`src/rtl/neuron_mac_if.sv`:
```
`default_nettype none
`timescale 1ns/1ps
// ============================================================================
// Module      : neuron_mac_if
// Description : Activation stream, bias, weight-memory read port and result
//               bundle of a single neuron_mac.
// Revision    : 1.0 - initial release
// ============================================================================
interface neuron_mac_if #(
  parameter int dataWidth    = 16,
  parameter int addressWidth = 10
);
  logic [dataWidth-1:0]   x_in;
  logic                   x_valid;
  logic [2*dataWidth-1:0] bias;
  logic                   w_ren;
  logic [addressWidth:0]  w_raddr;
  logic [dataWidth-1:0]   w_in;
  logic [dataWidth-1:0]   out;
  logic                   out_valid;

  // Upstream / environment side: drives activations, bias and weight data.
  modport master (
    output x_in, x_valid, bias, w_in,
    input  w_ren, w_raddr, out, out_valid
  );

  // Neuron side.
  modport slave (
    input  x_in, x_valid, bias, w_in,
    output w_ren, w_raddr, out, out_valid
  );
endinterface
`default_nettype wire

```
`src/rtl/neuron_mac.sv`:
```
`default_nettype none
`timescale 1ns/1ps
// ============================================================================
// Module      : neuron_mac
// Description : Fixed-point MAC neuron: dot product of an activation stream
//               with a per-neuron weight memory, plus bias, saturated output.
//               Optional ReLU selected by macro NEURON_RELU_EN.
// Revision    : 1.0 - initial release
// ============================================================================
module neuron_mac #(
  parameter int numWeight    = 784,
  parameter int addressWidth = 10,
  parameter int dataWidth    = 16,
  parameter int fracBits     = 8
) (
  input  logic        clk,
  input  logic        rst,
  neuron_mac_if.slave bus
);

  localparam int c_ACCW = 2 * dataWidth;
  localparam int c_CNTW = addressWidth + 1;
  localparam logic [c_CNTW-1:0]          c_LAST_IDX = c_CNTW'(numWeight - 1);
  localparam logic signed [c_ACCW-1:0]    c_ACC_MAX  = {1'b0, {(c_ACCW-1){1'b1}}};
  localparam logic signed [c_ACCW-1:0]    c_ACC_MIN  = {1'b1, {(c_ACCW-1){1'b0}}};
  localparam logic signed [dataWidth-1:0] c_OUT_MAX  = {1'b0, {(dataWidth-1){1'b1}}};
  localparam logic signed [dataWidth-1:0] c_OUT_MIN  = {1'b1, {(dataWidth-1){1'b0}}};

  function automatic logic signed [c_ACCW-1:0] sat_add(
    input logic signed [c_ACCW-1:0] a,
    input logic signed [c_ACCW-1:0] b
  );
    logic [c_ACCW:0] s;
    s = {a[c_ACCW-1], a} + {b[c_ACCW-1], b};
    if (s[c_ACCW] != s[c_ACCW-1]) begin
      return s[c_ACCW] ? c_ACC_MIN : c_ACC_MAX;
    end
    return s[c_ACCW-1:0];
  endfunction

  // Element counter doubles as the weight read address.
  logic [c_CNTW-1:0] cnt_q, cnt_d;
  logic              cnt_first, cnt_last;

  logic                        s1_valid_q, s1_first_q, s1_last_q;
  logic signed [dataWidth-1:0] x_q;
  logic                        s2_valid_q, s2_first_q, s2_last_q;
  logic signed [c_ACCW-1:0]    prod_q, prod_d;
  logic signed [c_ACCW-1:0]    acc_q, acc_d;
  logic                        done_q;
  logic [dataWidth-1:0]        out_q, out_d;
  logic                        out_valid_q;

  logic signed [c_ACCW-1:0]    sum_d;
  logic signed [c_ACCW-1:0]    shifted;
  logic [c_ACCW-dataWidth:0]   shifted_hi;
  logic signed [dataWidth-1:0] res_sat;
  logic signed [dataWidth-1:0] res_act;

  assign bus.w_ren     = bus.x_valid;
  assign bus.w_raddr   = cnt_q;
  assign bus.out       = out_q;
  assign bus.out_valid = out_valid_q;

  always_comb begin
    cnt_first = (cnt_q == '0);
    cnt_last  = (cnt_q == c_LAST_IDX);
    cnt_d     = cnt_q;
    if (bus.x_valid) begin
      cnt_d = cnt_last ? '0 : cnt_q + 1'b1;
    end
  end

  assign prod_d = x_q * $signed(bus.w_in);

  // The first element loads rather than adds, so vectors need no clear cycle.
  always_comb begin
    acc_d = acc_q;
    if (s2_valid_q) begin
      acc_d = s2_first_q ? prod_q : sat_add(acc_q, prod_q);
    end
  end

  always_comb begin
    sum_d      = sat_add(acc_q, bus.bias);
    shifted    = sum_d >>> fracBits;
    shifted_hi = shifted[c_ACCW-1:dataWidth-1];
    if ((&shifted_hi) || !(|shifted_hi)) begin
      res_sat = shifted[dataWidth-1:0];
    end else begin
      res_sat = shifted[c_ACCW-1] ? c_OUT_MIN : c_OUT_MAX;
    end
`ifdef NEURON_RELU_EN
    res_act = res_sat[dataWidth-1] ? '0 : res_sat;
`else
    res_act = res_sat;
`endif
    out_d = out_q;
    if (done_q) begin
      out_d = res_act;
    end
  end

  always_ff @(posedge clk) begin
    if (rst) begin
      cnt_q       <= '0;
      s1_valid_q  <= 1'b0;
      s1_first_q  <= 1'b0;
      s1_last_q   <= 1'b0;
      s2_valid_q  <= 1'b0;
      s2_first_q  <= 1'b0;
      s2_last_q   <= 1'b0;
      acc_q       <= '0;
      done_q      <= 1'b0;
      out_q       <= '0;
      out_valid_q <= 1'b0;
    end else begin
      cnt_q       <= cnt_d;
      s1_valid_q  <= bus.x_valid;
      s1_first_q  <= cnt_first;
      s1_last_q   <= cnt_last;
      s2_valid_q  <= s1_valid_q;
      s2_first_q  <= s1_first_q;
      s2_last_q   <= s1_last_q;
      acc_q       <= acc_d;
      done_q      <= s2_valid_q & s2_last_q;
      out_q       <= out_d;
      out_valid_q <= done_q;
    end
  end

  // Datapath registers are qualified by the flags, so they need no reset.
  always_ff @(posedge clk) begin
    if (bus.x_valid) begin
      x_q <= $signed(bus.x_in);
    end
    if (s1_valid_q) begin
      prod_q <= prod_d;
    end
  end

endmodule
`default_nettype wire

```
`src/flat_wrapper.sv`:
```
// flat-port wrapper written by rule: the top's interface ports become plain ports
module neuron_mac_flat 
#(
  parameter int numWeight    = 784,
  parameter int addressWidth = 10,
  parameter int dataWidth    = 16,
  parameter int fracBits     = 8
)
  (clk, rst, bus_x_in, bus_x_valid, bus_bias, bus_w_in, bus_w_ren, bus_w_raddr, bus_out, bus_out_valid);
  neuron_mac_if #(.dataWidth(dataWidth), .addressWidth(addressWidth)) bus_i ();
  input  logic clk;
  input  logic rst;
  input wire logic [$bits(bus_i.x_in)-1:0] bus_x_in;
  input wire logic [$bits(bus_i.x_valid)-1:0] bus_x_valid;
  input wire logic [$bits(bus_i.bias)-1:0] bus_bias;
  input wire logic [$bits(bus_i.w_in)-1:0] bus_w_in;
  output wire logic [$bits(bus_i.w_ren)-1:0] bus_w_ren;
  output wire logic [$bits(bus_i.w_raddr)-1:0] bus_w_raddr;
  output wire logic [$bits(bus_i.out)-1:0] bus_out;
  output wire logic [$bits(bus_i.out_valid)-1:0] bus_out_valid;
  assign bus_i.x_in = bus_x_in;
  assign bus_i.x_valid = bus_x_valid;
  assign bus_i.bias = bus_bias;
  assign bus_i.w_in = bus_w_in;
  assign bus_w_ren = bus_i.w_ren;
  assign bus_w_raddr = bus_i.w_raddr;
  assign bus_out = bus_i.out;
  assign bus_out_valid = bus_i.out_valid;
  neuron_mac #(.numWeight(numWeight), .addressWidth(addressWidth), .dataWidth(dataWidth), .fracBits(fracBits)) u_core (.clk(clk), .rst(rst), .bus(bus_i));
endmodule
```
`config.mk`:
```
export PLATFORM = ihp-sg13g2
export DESIGN_NAME = neuron_mac_flat
export DESIGN_NICKNAME = d
export VERILOG_FILES = /design/src/rtl/neuron_mac_if.sv /design/src/rtl/neuron_mac.sv /design/src/flat_wrapper.sv
export SDC_FILE = /design/constraint.sdc
export NUM_CORES = 1
export LEC_CHECK = 0
export BUFFER_PORTS_ARGS = -buffer_cell sg13g2_buf_4
export CAP_MARGIN = 10
export CORE_MARGIN = 35
export CORE_UTILIZATION = 60
export CTS_BUF_LIST = sg13g2_buf_4
export CTS_CLUSTER_DIAMETER = 60
export DETAILED_ROUTE_END_ITERATION = 10
export PLACE_DENSITY = 0.79
export SLEW_MARGIN = 25
export SYNTH_ARGS = -nofsm -noshare
export SYNTH_HDL_FRONTEND = slang
export SYNTH_SLANG_ARGS = --single-unit
```
`constraint.sdc`:
```
create_clock -name clk -period 4.8 [get_ports clk]
set_input_delay 0 -clock clk [delete_from_list [all_inputs] [get_ports clk]]
set_output_delay 0 -clock clk [all_outputs]
set_load 0.01 [all_outputs]
```
==> impl_metrics.json, run 1 <==
{
  "start_kind": "flip-flop",
  "die_w_um": 323,
  "ioPinCount": 96,
  "maxSlewHeadroom_pct": 80.3,
  "insertion_delay_ps": 430,
  "postRouteAntennaNets": 0,
  "rsz0062_at_grt": "true",
  "synth_flop_cell": "dfrbpq_1",
  "n_antenna_cell": 0,
  "port_buffers": 95,
  "cpPeakStageDelay_ps": 250,
  "tap_cells": 0,
  "synth-xor-area-share_pct": 24.0,
  "synth.distinct_cells": 37,
  "hold_viol": 0,
  "yosysWarningCount": 1,
  "dr.pass1.iters": 5,
  "fmax_mhz": 218,
  "yosysTopAreaCell": "xnor2_1",
  "avgSynthCellArea_um2": 11.2,
  "top_layer_used": "Metal5",
  "rr_startpoint": "u_core.x_q[1]",
  "cp_max_fo": 8,
  "fp.dieArea_um2": 104000,
  "clk_path_buf_depth": 3,
  "irDropWorstVdd_mv": 18.4,
  "path_common_cell": "o21ai_1",
  "power_per_cell_area_nw_per_um2": 279,
  "drv_fanout": 1,
  "required_ps": 5090,
  "antenna_found_initial": 0,
  "wire_per_inst_um": 21.4,
  "synth_most_common_cell": "xnor2_1",
  "synthMuxAreaShare_pct": 2.03,
  "grt_pass1_vias": 20600,
  "vias_per_cell": 6.10,
  "dp_hpwl_mm": 63.7,
  "ys_top_cells_by_count": "499 x xnor2_1, 469 x nand2_1, 366 x o21ai_1, 334 x nor2_1, 310 x buf_1",
  "cts_sinks": 115,
  "fin_cells": 3657,
  "routed-wl-metal3_mm": 34.2,
  "setup-tns-final_ps": 0,
  "slowest_stage": "a221oi_1",
  "slew_viol_final": 0,
  "cp.arrival_ps": 4880,
  "synth_compound_area_share_pct": 19.9,
  "fp.coreArea_um2": 63100,
  "yosys.area_share.simple_pct": 29.8,
  "fin_skew_ps": 37.2,
  "violations": "fanout limit",
  "yosysSeqAreaShare_pct": 14.6,
  "drt_iter0_drc": 1440,
  "h-tree-depth": 5,
  "min_from": "bus_bias[9]",
  "die_y_um": 323,
  "drcViolationCount": 0,
  "gp_routability_congestion": 0.515,
  "rows": 66,
  "via_count": 22300,
  "synth.area.top_cells": "xnor2_1 19%, dfrbpq_1 15%, nand2_1 8.8%",
  "p_total_mw": 11.5,
  "yosys_register_bits": 115,
  "grt_max_degree": 17,
  "power.leakage_nw": 1570,
  "synth_top_area_share_pct": 18.8,
  "maxCapViolCount": 0,
  "syn2layout_area_growth_pct": 7.16,
  "hold_slack_ps": 76.9,
  "utilization_pct": 65.3,
  "root_buffer": "buf_4",
  "finalSetupViolCount": 0,
  "syn-cell-area_um2": 38500,
  "cts_buffers": 49,
  "synth_comb_area_leader": "simple AND/OR/NAND/NOR gates",
  "wl_metal4_mm": 4.53,
  "grt-ovfl-total": 0,
  "grt_first_pass_wirelength_mm": 123,
  "metal2Wirelength_mm": 39.4,
  "nFillCells": 3436,
  "wirelength_mm": 78.3,
  "finalNetCount": 3713,
  "syn_inst": 3426,
  "place_inst": 3486,
  "worst-setup-path-type": "flip-flop to flip-flop",
  "endpoint_kind": "flip-flop",
  "crit_start": "u_core.x_q[1]",
  "cts.clk_slew.worst_paths_ps": 40,
  "finalCritPeriodShare_pct": 95.6,
  "drive_gt1_share_pct": 5.93,
  "status": "finished, violations left",
  "fin_crit_ps": 4590,
  "worstMarginPinSlew_ps": 495,
  "track_usage_pct": 9.41,
  "worstHoldPathType": "primary input to flip-flop",
  "start_util_pct": 61.0,
  "cts_tree": "built"
}
-- flip-flops by register name (all words and copies together), names as in the netlist --
register / flops
u_core.bus.out_valid: 1
u_core.s1_first_q: 1
u_core.done_q: 1
u_core.acc_q: 32
u_core.x_q: 16
u_core.bus.w_raddr: 11
u_core.s2_first_q: 1
u_core.s1_valid_q: 1
u_core.s2_last_q: 1
u_core.s1_last_q: 1
u_core.bus.out: 16
u_core.s2_valid_q: 1
u_core.prod_q: 32
-- layout make-up --
type | count | area (um^2) | area share [%]
timing repair buffer | 427 | 4200 | 10.2
clock buffer | 49 | 711 | 1.72
sequential | 115 | 5640 | 13.7
inverter | 95 | 517 | 1.25
multi-input combinational | 2843 | 29300 | 70.9
clock inverter | 13 | 70.8 | 0.172
tie | 115 | 835 | 2.02
-- repair_timing --
action                                  4_1_cts  5_1_grt
pin swaps                                     3       52
hold buffers                                 36        0
gates resized for setup                       1       36
setup buffers                                 4       69
endpoints found under the setup margin        4       33
endpoints found under the hold margin        51        0
-- critical path: cells and delay by family, from the launching register on --
| kind | cells | cell delay, ps |
|---|---|---|
| AOI/OAI and AO/OA | 15 | 1990 |
| xor gates and xnor gates | 5 | 740 |
| buffers and inverters | 3 | 380 |
| DFF | 1 | 220 |
| muxes | 1 | 110 |
| and+or+nand+nor | 7 | 1010 |
-- worst paths after layout --
path	end	slack, ps	cells past startpoint
worst max register to register	u_core.prod_q[30]	210	31
worst min-delay path	u_core.bus.out[1]	80	7
worst max-delay path	u_core.prod_q[30]	210	31
worst min register to register	u_core.s2_last_q	260	1
-- placed cells by master (no fill, tap or decap), types with 8 or more instances in the layout --
master         instances
a21oi_1              208
or2_1                 71
nand3b_1              19
a22oi_1               97
a21oi_2               12
buf_1                262
nor2b_1               49
xor2_1               138
nor3_1                58
nand2_1              463
buf_4                146
a221oi_1              31
nand2b_1             114
dfrbpq_1             109
nand2_2                9
mux2_1                43
o21ai_1              366
xnor2_1              499
buf_2                 31
a21o_1                65
nand3_1               77
dlygate4sd3_1         36
nand4_1               50
or3_1                 11
nor4_1                 8
nor2_1               331
tiehi                115
inv_1                108
and2_1                87
and3_1                15
-- stage by stage --
stage          setup WS (ps)  cell area [um^2]
2_1_floorplan            672             39300
3_3_place_gp            38.3             39200
3_5_place_dp            -107             39200
4_1_cts                0.924             40600
5_1_grt                -82.2             41200
6_report                 210             41200
-- cells by family (layout without fill, tap and decap cells) --
family / after synthesis / count (layout)
flops: 115 / 115
compound gates: 779 / 779
xor+xnor: 637 / 637
other cells: 1 / 115
simple gates: 1384 / 1384
mux: 43 / 43
buf+inv: 467 / 584
-- power breakdown --
group	internal (mW)	switching [mW]
clock network	0.380	0.320
logic	3.95	5.10
registers	1.59	0.158
-- routing by layer --
| metal | vias to the layer above | track usage, % |
|---|---|---|
| Metal3 | 810 | 15.1 |
| Metal1 | 11600 | - |
| Metal5 | - | 0 |
| Metal2 | 9834 | 23.0 |
| Metal4 | 20 | 0.293 |
Note: power is estimated with default switching activity, not from simulation.
==> run 2, diff against run 1 <==
- CTS_CLUSTER_DIAMETER: 60 -> default
- clock period: 4.8 -> 4.85 ns (I/O delays scaled with it)
==> run 2 against run 1 <==
Design area rose by 0.35%; utilization rose by 0.23 points; setup slack gained 14 ps; first-iteration DRC count fell by 9.7%; critical endpoint is now u_core.prod_q[31]; the run still ends with fanout limit unresolved; highest routed layer unchanged.
==> impl_metrics.json, run 2 (same netlist as run 1, synthesis figures left out) <==
{
  "top_regs": "u_core.acc_q x32, u_core.prod_q x32",
  "slew_viol_final": 0,
  "start_util_pct": 61.0,
  "postRouteAntennaNets": 0,
  "endpoint_kind": "flip-flop",
  "path_common_cell": "xnor2_1",
  "drv_fanout": 1,
  "cpPeakStageDelay_ps": 260,
  "violations": "fanout limit",
  "finalSetupViolCount": 0,
  "required_ps": 5120,
  "maxCapViolCount": 0,
  "ioPinCount": 96,
  "grt_max_degree": 17,
  "fmax_mhz": 216,
  "wl_metal4_mm": 4.79,
  "cp.arrival_ps": 4900,
  "syn2layout_area_growth_pct": 7.53,
  "hold_viol": 0,
  "start_kind": "flip-flop",
  "mostFrequentLayoutCell": "xnor2_1",
  "track_usage_pct": 9.53,
  "die_w_um": 323,
  "grt_first_pass_wirelength_mm": 124,
  "maxSlewHeadroom_pct": 77.8,
  "worstMarginPinSlew_ps": 557,
  "layout_setup_ws_ps": 224,
  "fp.coreArea_um2": 63100,
  "n_antenna_cell": 0,
  "final_cell_mix": "499 x xnor2_1, 463 x nand2_1, 366 x o21ai_1, 330 x nor2_1, 267 x buf_1",
  "finalNetCount": 3726,
  "insertion_delay_ps": 420,
  "drive_gt1_share_pct": 6.16,
  "clk_path_buf_depth": 3,
  "cts_sinks": 115,
  "worstHoldPathType": "primary input to flip-flop",
  "antenna_found_initial": 0,
  "drcViolationCount": 0,
  "worst-setup-path-type": "flip-flop to flip-flop",
  "rows": 66,
  "fin_crit_ps": 4630,
  "irDropWorstVdd_mv": 10.1,
  "fin_skew_ps": 25.7,
  "h-tree-depth": 5,
  "power_per_cell_area_nw_per_um2": 278,
  "die_y_um": 323,
  "gp_routability_congestion": 0.515,
  "finalCritPeriodShare_pct": 95.4,
  "grt-ovfl-total": 0,
  "routed-wl-metal3_mm": 34.7,
  "grt_pass1_vias": 20800,
  "wire_per_inst_um": 21.6,
  "status": "finished, violations left",
  "cts.clk_slew.worst_paths_ps": 50,
  "cts_buffers": 49,
  "port_buffers": 95,
  "root_buffer": "buf_4",
  "pre_cts_ws_ps": -68.5,
  "drt_iter0_drc": 1300,
  "tap_cells": 0,
  "vias_per_cell": 6.17,
  "metal2Wirelength_mm": 39.6,
  "rsz0062_at_grt": "true",
  "slowest_stage": "nor4_2",
  "dr.pass1.iters": 5,
  "cp_max_fo": 8,
  "dp_hpwl_mm": 64.1,
  "setup-tns-final_ps": 0,
  "fp.dieArea_um2": 104000,
  "wirelength_mm": 79.3,
  "via_count": 22600,
  "power.leakage_nw": 1560,
  "cts_tree": "built"
}
run 2: cell types whose count changed in the layout (fill, tap and decap cells not counted), sizes merged:
| cell | delta |
|---|---|
| buf | +11 |
| dlygate4sd3 | +2 |
run 2: final cells by class:
cell class                 count  area [um^2]
clock buffer                  49          711
clock inverter                13         70.8
fill                        3451        21700
inverter                      95          517
multi-input combinational   2843        29300
sequential                   115         5650
tie                          115          835
timing repair buffer         440         4340
run 2: report_power, final:
group          total (mW)  switching [mW]  internal, mW
logic                9.06            5.10          3.96
clock network       0.691           0.314         0.376
registers            1.73           0.165          1.57
run 2: worst max-delay path: cells and delay by family, from the launching register on:
family	cells	cell delay [ps]
buffers and inverters	2	270
flip-flops	1	250
AND/OR/NAND/NOR	13	1710
AO/OA/AOI/OAI	11	1610
XOR/XNOR	4	620
run 2: what timing repair did:
action	in CTS	in global routing
resized for setup	1	45
gates cloned	0	0
pin swaps	2	69
setup buffers	4	91
hold buffers	38	0
hold endpoints to repair	58	0
endpoints found under the setup margin	2	30
run 2: path summary, 6_finish.rpt:
check,from,to,slack [ps],depth (start not counted)
setup / recovery,u_core.x_q[3],u_core.prod_q[31],220,30
hold / removal,bus_bias[7],u_core.bus.out[0],80,7
hold reg to reg,u_core.s1_last_q,u_core.s2_last_q,260,1
setup reg to reg,u_core.x_q[3],u_core.prod_q[31],220,30
run 2: through the flow:
step	total power [mW]	utilization [%]	cell area, um^2	hold slack (ps)	std cells
floorplan	9.02	-	39300	66.9	3540
global placement	9.85	62.0	39100	164	3475
detailed placement	10.2	62.0	39100	168	3475
CTS	10.9	64.2	40500	26.6	3579
global route	12.5	65.6	41400	34.7	3670
finish	11.5	65.6	41400	76.3	3670
run 2: layer usage:
layer / global-route usage [%] / share of wire [%]
Metal2: 23.4 / 50
Metal3: 15.3 / 44
Metal4: 0.252 / 6.0
Metal5: 0 / 0.16
==> run 3, diff against run 2 <==
- CORE_UTILIZATION: 60 -> 45
- PLACE_DENSITY: 0.79 -> 0.63
==> run 3 against run 2 <==
The run still ends with fanout limit unresolved; critical path type unchanged; sequential power hardly changed; clock skew is 6.7 ps higher; worst hold slack worse by 2.1 ps; maximum frequency is 1.4% higher; global-route usage is 1.8 points lower; final cell count is 1.3% higher; non-clock buffer count is 46 higher; setup slack better by 63 ps; critical path depth is 1 lower; sequential cell count stayed put; highest routed layer unchanged; combinational power is 0.4% higher.
==> impl_metrics.json, run 3 (same netlist as run 1, synthesis figures left out) <==
{
  "status": "finished, violations left",
  "violations": "fanout limit",
  "insertion_delay_ps": 460,
  "cts_sinks": 115,
  "ioPinCount": 96,
  "cts.clk_slew.worst_paths_ps": 40,
  "top_layer_used": "Metal5",
  "dp_hpwl_mm": 66.1,
  "top_regs": "u_core.acc_q x32, u_core.prod_q x32",
  "final_cell_mix": "499 x xnor2_1, 459 x nand2_1, 366 x o21ai_1, 329 x nor2_1, 287 x buf_1",
  "fin_crit_ps": 4560,
  "antenna_found_initial": 0,
  "rr_startpoint": "u_core.x_q[2]",
  "gp_routability_congestion": 0.491,
  "slowest_stage": "a221oi_1",
  "start_util_pct": 45.8,
  "fp.coreArea_um2": 84000,
  "wire_per_inst_um": 21.7,
  "fin_skew_ps": 32.4,
  "required_ps": 5160,
  "endpoint_kind": "flip-flop",
  "hold_viol": 0,
  "utilization_pct": 49.9,
  "cp.arrival_ps": 4870,
  "timing.rr.end": "u_core.prod_q[21]",
  "grt_pass1_vias": 21200,
  "start_kind": "flip-flop",
  "track_usage_pct": 7.72,
  "cp_max_fo": 7,
  "place_inst": 3484,
  "worst-setup-path-type": "flip-flop to flip-flop",
  "cts_tree": "built",
  "drive_gt1_share_pct": 7.02,
  "cpPeakStageDelay_ps": 260,
  "r2r_setup_slack_ps": 290,
  "worstHoldPathType": "primary input to flip-flop",
  "nFillCells": 5224,
  "fin_cells": 3716,
  "vias_per_cell": 5.96,
  "mostFrequentLayoutCell": "xnor2_1",
  "finalCritPeriodShare_pct": 94.1,
  "multi_input_area_um2": 29300,
  "cts_buffers": 49,
  "finalNetCount": 3772,
  "wl_metal4_mm": 2.96,
  "metal2Wirelength_mm": 40.0,
  "via_count": 22200,
  "worstMarginPinSlew_ps": 477,
  "die_y_um": 362,
  "power_per_cell_area_nw_per_um2": 275,
  "maxCapViolCount": 0,
  "die_w_um": 362,
  "maxSlewHeadroom_pct": 81.0,
  "rows": 76,
  "r2r_cells": 29,
  "grt-ovfl-total": 0,
  "finalSetupViolCount": 0,
  "root_buffer": "buf_4",
  "grt_first_pass_wirelength_mm": 127,
  "cp-endpoint": "u_core.prod_q[21]",
  "drcViolationCount": 0,
  "wirelength_mm": 80.8,
  "dr.pass1.iters": 6,
  "port_buffers": 95,
  "slew_viol_final": 0,
  "power.leakage_nw": 2800,
  "drt_iter0_drc": 1088,
  "h-tree-depth": 5,
  "n_antenna_cell": 0,
  "irDropWorstVdd_mv": 11.4,
  "clk_path_buf_depth": 3,
  "tap_cells": 0,
  "fmax_mhz": 219,
  "grt_max_degree": 17,
  "syn2layout_area_growth_pct": 8.85,
  "rsz0062_at_grt": "true",
  "routed-wl-metal3_mm": 37.8,
  "seq_area_um2": 5650,
  "postRouteAntennaNets": 0,
  "drv_fanout": 1,
  "crit_start": "u_core.x_q[2]",
  "fp.dieArea_um2": 131000
}
-- run 3: cell types whose count changed in the layout (fill, tap and decap cells not counted), sizes merged --
cell         previous run  this run
dlygate4sd3            38        40
buf                   451       495
-- run 3: worst max-delay path: cells and delay by family (launching register included) --
| family | cells | cell delay (ps) |
|---|---|---|
| AOI/OAI and AO/OA | 8 | 1340 |
| buffers and inverters | 3 | 370 |
| xor gates and xnor gates | 4 | 670 |
| DFF | 1 | 230 |
| muxes | 3 | 480 |
| and+or+nand+nor | 11 | 1340 |
-- run 3: repair_timing --
item	in CTS	in global routing
resized for setup	0	77
hold endpoints to repair	57	0
setup buffers	0	130
hold buffers	40	0
setup endpoints to repair	0	23
-- run 3: power breakdown --
part,switching (mW),internal (mW)
clock network,0.301,0.376
logic,5.10,4.00
registers,0.160,1.57
total,5.56,5.95
-- run 3: cell type report --
class,count,share of cell area [%]
flip-flops and latches,115,13.5
inverters,95,1.23
clock inverters,13,0.169
repair buffers,486,11.4
tie cells,115,1.99
multi-input cells,2843,70.0
clock buffers,49,1.70
-- run 3: routing by layer --
layer	track usage, %	up-vias
Metal1	-	11800
Metal2	17.7	9826
Metal3	13.6	570
Metal4	0	6
Metal5	0	-
-- run 3: worst min path at each step --
stage / depth (start not counted) / startpoint / to
2_1_floorplan: 1 / bus_x_valid / bus_w_ren
3_3_place_gp: 2 / bus_x_valid / bus_w_ren
3_5_place_dp: 2 / bus_x_valid / bus_w_ren
4_1_cts: 8 / bus_bias[16] / u_core.bus.out[9]
5_1_grt: 4 / bus_x_in[6] / u_core.x_q[6]
6_report: 8 / bus_bias[16] / u_core.bus.out[9]
-- run 3: through the flow --
| stage | total power, mW | setup TNS (ps) | hold slack [ps] | area, um^2 | setup slack, ps |
|---|---|---|---|---|---|
| after floorplan | 9.02 | 0 | 66.9 | 39300 | 722 |
| after global placement | 10.0 | 0 | 139 | 39200 | 247 |
| after detailed placement | 10.2 | 0 | 139 | 39200 | 112 |
| after CTS | 11.0 | 0 | 2.91 | 40600 | 96.2 |
| after global routing | 12.6 | -325 | 13.7 | 41900 | -127 |
| final | 11.5 | 0 | 74.2 | 41900 | 287 |
